**src/rtl/alu_cmd_stage.sv**
```systemverilog
// Command FIFO in front of a combinational 4-bit ALU, with a registered
// result stage (valid/ready) and a sticky illegal-opcode flag.
module alu_cmd_stage #(
  parameter int DEPTH = 4
) (
  input  logic                    clk,
  input  logic                    rst_n,
  input  logic                    cmd_valid,
  output logic                    cmd_ready,
  input  logic [2:0]              cmd_a,
  input  logic [3:0]              cmd_b,
  input  logic [2:0]              cmd_op,
  output logic [2:0]              alu_a,
  output logic [3:0]              alu_b,
  output logic [2:0]              alu_opcode,
  input  logic [3:0]              alu_result,
  output logic                    res_valid,
  input  logic                    res_ready,
  output logic [3:0]              res_data,
  output logic [2:0]              res_op,
  output logic [$clog2(DEPTH):0]  level,
  output logic                    err_sticky,
  input  logic                    err_clr
);

  localparam int PTR_W = $clog2(DEPTH);
  localparam int LVL_W = PTR_W + 1;
  localparam int ENT_W = 10;

  logic [ENT_W-1:0] mem_q [DEPTH];
  logic [PTR_W-1:0] wr_ptr_q, wr_ptr_d;
  logic [PTR_W-1:0] rd_ptr_q, rd_ptr_d;
  logic [LVL_W-1:0] level_q, level_d;
  logic             res_valid_q, res_valid_d;
  logic [3:0]       res_data_q, res_data_d;
  logic [2:0]       res_op_q, res_op_d;
  logic             err_q, err_d;

  logic             push;
  logic             issue;
  logic             out_free;
  logic             fifo_empty;
  logic [ENT_W-1:0] head;
  logic [2:0]       head_op;

  assign fifo_empty = (level_q == '0);
  assign cmd_ready  = (level_q != LVL_W'(DEPTH));
  assign push       = cmd_valid && cmd_ready;
  assign out_free   = !res_valid_q || res_ready;
  assign issue      = !fifo_empty && out_free;
  assign head       = mem_q[rd_ptr_q];
  assign head_op    = head[2:0];

  // Stage 0: FIFO head presented to the ALU (zeros when nothing is queued)
  always_comb begin
    alu_a      = '0;
    alu_b      = '0;
    alu_opcode = '0;
    if (!fifo_empty) begin
      alu_a      = head[9:7];
      alu_b      = head[6:3];
      alu_opcode = head_op;
    end
  end

  always_comb begin
    wr_ptr_d = wr_ptr_q;
    rd_ptr_d = rd_ptr_q;
    level_d  = level_q;
    if (push)
      wr_ptr_d = wr_ptr_q + PTR_W'(1);
    if (issue)
      rd_ptr_d = rd_ptr_q + PTR_W'(1);
    case ({push, issue})
      2'b10:   level_d = level_q + LVL_W'(1);
      2'b01:   level_d = level_q - LVL_W'(1);
      default: level_d = level_q;
    endcase
  end

  // Stage 1: result capture; data and opcode hold once consumed
  always_comb begin
    res_valid_d = res_valid_q;
    res_data_d  = res_data_q;
    res_op_d    = res_op_q;
    err_d       = err_q;
    if (issue) begin
      res_valid_d = 1'b1;
      res_data_d  = alu_result;
      res_op_d    = head_op;
    end else if (res_valid_q && res_ready) begin
      res_valid_d = 1'b0;
    end
    if (err_clr)
      err_d = 1'b0;
    // A fresh illegal issue overrides a same-cycle clear
    if (issue && (head_op > 3'd4))
      err_d = 1'b1;
  end

  always_ff @(posedge clk) begin
    if (push)
      mem_q[wr_ptr_q] <= {cmd_a, cmd_b, cmd_op};
  end

  always_ff @(posedge clk or negedge rst_n) begin
    if (!rst_n) begin
      wr_ptr_q    <= '0;
      rd_ptr_q    <= '0;
      level_q     <= '0;
      res_valid_q <= 1'b0;
      res_data_q  <= '0;
      res_op_q    <= '0;
      err_q       <= 1'b0;
    end else begin
      wr_ptr_q    <= wr_ptr_d;
      rd_ptr_q    <= rd_ptr_d;
      level_q     <= level_d;
      res_valid_q <= res_valid_d;
      res_data_q  <= res_data_d;
      res_op_q    <= res_op_d;
      err_q       <= err_d;
    end
  end

  assign level      = level_q;
  assign res_valid  = res_valid_q;
  assign res_data   = res_data_q;
  assign res_op     = res_op_q;
  assign err_sticky = err_q;

endmodule

```
**config.mk**
```make
export PLATFORM = ihp-sg13g2
export DESIGN_NAME = alu_cmd_stage
export DESIGN_NICKNAME = d
export VERILOG_FILES = /design/src/rtl/alu_cmd_stage.sv
export SDC_FILE = /design/constraint.sdc
export NUM_CORES = 1
export LEC_CHECK = 0
export ABC_AREA = 1
export BUFFER_PORTS_ARGS = -buffer_cell sg13g2_buf_2
export CORE_ASPECT_RATIO = 0.5
export CORE_MARGIN = 30
export CORE_UTILIZATION = 40
export DETAILED_ROUTE_END_ITERATION = 7
export SLEW_MARGIN = 5
export SYNTH_ARGS = -nofsm -noshare
export SYNTH_HDL_FRONTEND = slang
export SYNTH_SLANG_ARGS = --single-unit
```
**constraint.sdc**
```tcl
create_clock -name clk -period 2.2 [get_ports clk]
set_input_delay 0.33 -clock clk [delete_from_list [all_inputs] [get_ports clk]]
set_output_delay 0.33 -clock clk [all_outputs]
set_load 0.005 [all_outputs]
```
After elaboration in Yosys (flattened, before gate mapping):

Memory sizes are Yosys's and may differ from the RTL's.
Index checks and enable logic that the tools add are counted.

* flip-flop bits (word level): 16
* bits in latches: 0
* memory bits (writable): 40
* ROM bits: 0
* input port bits: 19
* output and inout bits: 23
* memories kept: 1

* add/subtract/negate cells: 4
* multipliers: 0
* div/mod/pow operators: 0
* $lt $le $gt $ge: 1
* equality and inequality tests: 3
* shift operators: 0
* multiplexer cells: 10
* bitwise gates (word level): 0
* reduce and logical (&&, ||, !) cells: 11

Memory list
* mem_q: words 4, bits a word 10, read ports 1, clocked after memory_dff 0, wr ports 1, line 30 `logic [ENT_W-1:0] mem_q [DEPTH];`

Operators by type and width (number)
* $mux W1: 6
* $mux W3: 2
* $pmux W3 S2: 1
* $reduce_bool A2 Y1: 3
* $add A2 B1 Y2 const B: 2
* $logic_and A1 B1 Y1: 4
* $mux W4: 1
* $add A3 B1 Y3 const B: 1
* $gt A3 B3 Y1 const B: 1
* $logic_not A3 Y1: 1
* $ne A3 B3 Y1 const B: 1
* $sub A3 B1 Y3 const B: 1
* $eq A2 B1 Y1 const B: 1
* $eq A2 B2 Y1 const B: 1
* $logic_not A1 Y1: 2
* $logic_or A1 B1 Y1: 1

Longest topological paths before layout:

Gate-level depths: netlist of run 1.

* depth in word-level cells: 5
* gate-level depth with buffers: 7

Worst setup path after synthesis of run 1:

No wires, ideal clock.

* path kind: register to output
* start point: register rd_ptr_q[0]
* end point: output port alu_b[1]
* arrival time: 0.692 ns
* required time: 1.870 ns
* path slack: 1.178 ns
* stages on the path, launching flop included: 6
* cell sequence: dfrbpq_1 inv_1 buf_1 nand2b_1 nand3_1 a21oi_1

* word-level cells in the longest chain between the ends: 2

RTL lines
* start: declaration: line 32 `logic [PTR_W-1:0] rd_ptr_q, rd_ptr_d;`
* start signal: assignment: line 117 `rd_ptr_q <= rd_ptr_d;`
* $mem_v2 Z4 W10
* $mux W4: line 59 `if (!fifo_empty) begin`
* end: declaration: line 14 `output logic [3:0] alu_b,`

No other way between the ends.

Worst setup path in the final report of run 1:

* start point: register rd_ptr_q[0]
* end point: output port alu_b[0]

Same word-level chain as after synthesis.

==> impl_metrics.json, run 1 <==
{
  "grt_pass1_wl_um": 15100,
  "gp_congestion": 0.517,
  "layout_common_cells": "nand2_1, dfrbpq_1, buf_2",
  "initial_core_util": 0.416,
  "critical_path.endpoint_type": "primary output",
  "arrival_ns": 1.24,
  "register_area_um2": 2740,
  "crit_path_start_kind": "flip-flop",
  "slew_headroom": 0.862,
  "grt_pass1_vias": 2328,
  "n_fill_cell": 712,
  "antenna_found_initial": 0,
  "clock_path_buffers": 2,
  "period_needed_ns": 1.57,
  "taps": 0,
  "cap_violations": 0,
  "cp_data_required_time_ns": 1.87,
  "core_area_um2": 11800,
  "drc_errors": 0,
  "grt_max_degree": 9,
  "hold_depth": 1,
  "p_leak_nw": 400,
  "critPathMaxFanout": 8,
  "clockRootBuffer": "buf_8",
  "place_ws_ns": 0.690,
  "power_mw": 3.95,
  "final_common_cell": "nand2_1",
  "status": "completed",
  "synthFlopType": "dfrbpq_1",
  "p_per_area_nw_per_um2": 676,
  "cts_setup_buffers": 0,
  "tightest_slew_ns": 0.346,
  "netlist_area_um2": 4920,
  "antenna_cells": 0,
  "rsz0062_at_grt": "false",
  "yosysWarnings": 1,
  "wl_per_cell_um": 22.5,
  "synthDominantCellAreaShare": 0.558,
  "setup_tns_ns": 0,
  "cts_tree": "done",
  "die_area_um2": 30000,
  "syn_inst": 323,
  "synth_seq_area_share": 0.558,
  "die_h_um": 138,
  "max_freq_mhz": 636,
  "viasPerCell": 5.30,
  "cts_buffers": 9,
  "synth.avg_cell_area_um2": 15.2,
  "core.rowCount": 20,
  "finalWirelength_um": 9500,
  "clkTransAtPathRegs_ns": 0.03,
  "hold_viol": 0,
  "final_nets": 443,
  "metal4RoutedLength_um": 85,
  "min_path_type": "reg -> reg",
  "dr_total_vias": 2236,
  "wl_metal2_um": 5040,
  "ff2ff_path_depth": 7,
  "fin_skew_ns": 0.00222,
  "hpwl_um": 7570,
  "ys_seq_elements": 56,
  "holdBufCountCts": 0,
  "io_pins": 42,
  "cts_resized": 0,
  "design_area_um2": 5840,
  "cts.sinks": 56,
  "dr_wl_metal3_um": 4370,
  "placed_area_um2": 5620,
  "multiInputGateArea_um2": 1940,
  "ys_types": 21,
  "htree_levels": 3,
  "drv_fanout": 0,
  "irDropWorstVdd_v": 0.00881,
  "finalSetupViolCount": 0,
  "slew_viol_final": 0,
  "track_usage": 0.0431,
  "drtPass1Iterations": 4,
  "clk_latency_ns": 0.18,
  "drive_above_1_share": 0.142,
  "synth_area_leaders": "dfrbpq_1, nand2_1, o21ai_1",
  "drt.antenna.violating_nets": 0,
  "io_buffers": 41,
  "synth_top_area_cell": "dfrbpq_1",
  "drtIter0Drc": 77,
  "layout_worst_path_cycle_share": 0.715,
  "overflow": 0,
  "worst_slack_ns": 0.628,
  "area_growth_pct": 18.6,
  "path_class": "reg -> out",
  "die_width_um": 217
}
## area by class of cell
| type | count | share of cell area |
|---|---|---|
| clock buffers | 9 | 0.0364 |
| inverters | 26 | 0.0242 |
| multi-input cells | 231 | 0.332 |
| flip-flops and latches | 56 | 0.470 |
| tie cells | 40 | 0.0497 |
| repair buffers | 60 | 0.0873 |
## cell usage after synthesis (4+ instances only)
library cell  number
nand2_2            6
inv_1             26
a21oi_1           16
mux2_1             4
o21ai_1           20
nand2b_1          18
nor2_1             7
xnor2_1            4
nand3_1           16
buf_2              4
dfrbpq_1          56
nand2_1          130
buf_1              4
## kinds of logic after synthesis
logic type,after synthesis,share of synthesized area
simple gates,186,0.299
compound gates,37,0.0690
other cells,1,0.00147
flops,56,0.558
buf+inv,35,0.0468
mux,4,0.0147
xor+xnor,4,0.0118
## path summary, 6_finish.rpt
kind / end / from / slack (ns)
min in group asynchronous: rd_ptr_q[1]$_DFFE_PN0P_ / rst_n / 0.38
hold reg to reg: wr_ptr_q[0]$_DFFE_PN0P_ / wr_ptr_q[0]$_DFFE_PN0P_ / 0.28
hold / removal: wr_ptr_q[0]$_DFFE_PN0P_ / wr_ptr_q[0]$_DFFE_PN0P_ / 0.28
setup reg to reg: mem_q[0][3]$_DFFE_PP_ / level[0]$_DFFE_PN0P_ / 0.78
max in group asynchronous: level[1]$_DFFE_PN0P_ / rst_n / 1.59
setup / recovery: alu_b[0] / rd_ptr_q[0]$_DFFE_PN0P_ / 0.63
## sequential cells by signal, indices dropped and copies added (netlist names)
register    flops
mem_q          40
res_data        4
level           3
res_op          3
rd_ptr_q        2
wr_ptr_q        2
err_sticky      1
res_valid       1
## per-stage QoR
step | hold slack, ns | util | cells
6_report | 0.282 | 0.493 | 422
2_1_floorplan | 0.260 | - | 362
3_3_place_gp | 0.274 | 0.475 | 413
4_1_cts | 0.284 | 0.493 | 422
3_5_place_dp | 0.273 | 0.475 | 413
5_1_grt | 0.300 | 0.493 | 422
## worst max-delay path, cell delays in order (launching register included)
cell,delay [ns]
dfrbpq_1,0.27
inv_1,0.14
buf_1,0.18
buf_1,0.15
a21oi_1,0.09
o21ai_1,0.06
a21oi_1,0.08
buf_2,0.10
## layer usage
metal | track usage | up-vias | share of wire
Metal5 | 0 | - | 0
Metal4 | 0 | 0 | 0.0089
Metal3 | 0.0721 | 21 | 0.46
Metal2 | 0.104 | 998 | 0.53
Metal1 | - | 1217 | -
## where the power goes
group	switching, mW	internal (mW)
Sequential	0.174	2.02
Clock	0.230	0.301
Combinational	0.688	0.529
Total	1.09	2.85
Note: power is estimated with default switching activity, not from simulation.
==> inputs of run 2 (changes only) <==
- clock period: 2.2 -> 1.3 ns (I/O delays scaled with it)
==> impl_metrics.json, run 2 (same netlist as run 1, synthesis figures left out) <==
{
  "io_pins": 42,
  "drtIter0Drc": 126,
  "p_leak_nw": 392,
  "initial_core_util": 0.416,
  "overflow": 0,
  "largest_reg_flops": 40,
  "largest-register": "mem_q",
  "grt_pass1_wl_um": 15200,
  "cpMostUsedCell": "buf_2",
  "busiest_layer": "Metal2",
  "finalWirelength_um": 9610,
  "clock_path_buffers": 2,
  "placed_cells": 419,
  "fin_skew_ns": 0.00368,
  "period_needed_ns": 1.21,
  "antenna_found_initial": 0,
  "grtUsagemetal3": 0.0772,
  "crit_slowest_cell": "dfrbpq_1",
  "grt_util_metal4": 0,
  "wl_per_cell_um": 22.3,
  "p_per_area_nw_per_um2": 1150,
  "crit_chain": "buf_1, buf_2, nand2b_1, nand3_1, a21oi_1, buf_2",
  "path_class": "reg -> out",
  "final_nets": 451,
  "dr_total_vias": 2235,
  "antenna_cells": 0,
  "grt_pass1_vias": 2442,
  "drv_fanout": 0,
  "status": "completed",
  "drc_errors": 0,
  "area_growth_pct": 21.0,
  "critical_path.endpoint_type": "primary output",
  "cts_tree": "done",
  "placed_area_um2": 5710,
  "max_freq_mhz": 829,
  "layout_worst_path_cycle_share": 0.928,
  "hpwl_um": 7710,
  "irDropWorstVdd_v": 0.0424,
  "io_buffers": 41,
  "cp_data_required_time_ns": 1.11,
  "drt.antenna.violating_nets": 0,
  "cap_violations": 0,
  "htree_levels": 3,
  "grt_max_degree": 9,
  "die_width_um": 217,
  "cts.sinks": 56,
  "cp_top_family": "buffers and inverters",
  "hold_viol": 0,
  "clkTransAtPathRegs_ns": 0.03,
  "gp_congestion": 0.517,
  "final_common_cell": "nand2_1",
  "drtPass1Iterations": 4,
  "critPathMaxFanout": 8,
  "taps": 0,
  "finalSetupViolCount": 0,
  "track_usage": 0.0437,
  "fin_cells": 430,
  "arrival_ns": 1.01,
  "crit_path_start_kind": "flip-flop",
  "layout_common_cells": "nand2_1, dfrbpq_1, buf_2",
  "max_stage_delay_ns": 0.18,
  "n_fill_cell": 719,
  "power_mw": 6.83,
  "metal2_usage": 0.0999,
  "rsz0062_at_grt": "false",
  "slew_viol_final": 0,
  "slew_headroom": 0.912,
  "clockRootBuffer": "buf_8",
  "drive_above_1_share": 0.167,
  "core_area_um2": 11800,
  "holdBufCountCts": 0,
  "min_path_type": "in -> reg",
  "die_h_um": 138,
  "design_area_um2": 5950,
  "cp.buffers_inverters": 3,
  "die_area_um2": 30000,
  "core.rowCount": 20,
  "cts_buffers": 9,
  "clk_latency_ns": 0.18,
  "tightest_slew_ns": 0.221,
  "r2r_slack_ns": 0.18,
  "viasPerCell": 5.20,
  "setup_tns_ns": 0
}
-- run 2: cell types whose count changed in the layout (fill, tap and decap cells not counted) --
cell     previous run  this run
buf_1              19        18
buf_2              41        47
inv_2               0         2
buf_4               0         1
nand2_2             6         7
inv_1              26        24
buf_8               9        11
nand2_1           130       129
-- run 2: path summary, 6_finish.rpt --
check                                        start                      end  cells past startpoint
setup / recovery           rd_ptr_q[0]$_DFFE_PN0P_                 alu_b[2]                      6
hold / removal                           cmd_op[2]    mem_q[0][2]$_DFFE_PP_                      3
setup reg to reg              level[0]$_DFFE_PN0P_    mem_q[0][4]$_DFFE_PP_                      7
hold reg to reg            wr_ptr_q[0]$_DFFE_PN0P_  wr_ptr_q[0]$_DFFE_PN0P_                      1
max in group asynchronous                    rst_n  rd_ptr_q[0]$_DFFE_PN0P_                      2
min in group asynchronous                    rst_n  res_data[3]$_DFFE_PN0P_                      1
-- run 2: layout make-up --
class                   count  area [um2]  share of cell area
tie cells                  40         290              0.0488
clock buffers               9         212              0.0357
inverters                  26         145              0.0244
repair buffers             68         619               0.104
multi-input cells         231        1940               0.326
flip-flops and latches     56        2740               0.461
-- run 2: per-layer routing --
metal,vias up,share of wire,routed length [um]
Metal5,-,0,0
Metal4,0,0.0036,35
Metal3,17,0.49,4670
Metal2,984,0.51,4900
Metal1,1234,-,-
-- run 2: report_power, final --
group	switching (mW)	total, mW	internal [mW]
Sequential	0.281	3.70	3.42
Combinational	1.21	2.20	0.994
Clock	0.411	0.921	0.510
-- run 2: metrics by stage --
stage | hold WS (ns) | util | setup slack (ns)
floorplan | 0.260 | - | 0.413
global placement | 0.277 | 0.483 | 0.187
detailed placement | 0.281 | 0.483 | 0.151
CTS | 0.199 | 0.501 | 0.0364
global route | 0.196 | 0.503 | 0.00374
finish | 0.205 | 0.503 | 0.0941
-- run 2: what timing repair did --
action / in CTS / in global routing
gates resized for setup: 1 / 4
gates cloned: 0 / 0
setup endpoints to repair: 6 / 13
pin swaps: 0 / 1
endpoints found under the hold margin: 0 / 0
setup buffers: 0 / 2
-- run 2: worst reg2reg max path, stage delays in order, from the launching register on --
cell and delay [ns]:
dfrbpq_1 0.23, nor2_2 0.10, a21oi_1 0.13, nand3_1 0.12
inv_1 0.16, buf_1 0.16, nand2_1 0.06, nand2_1 0.04
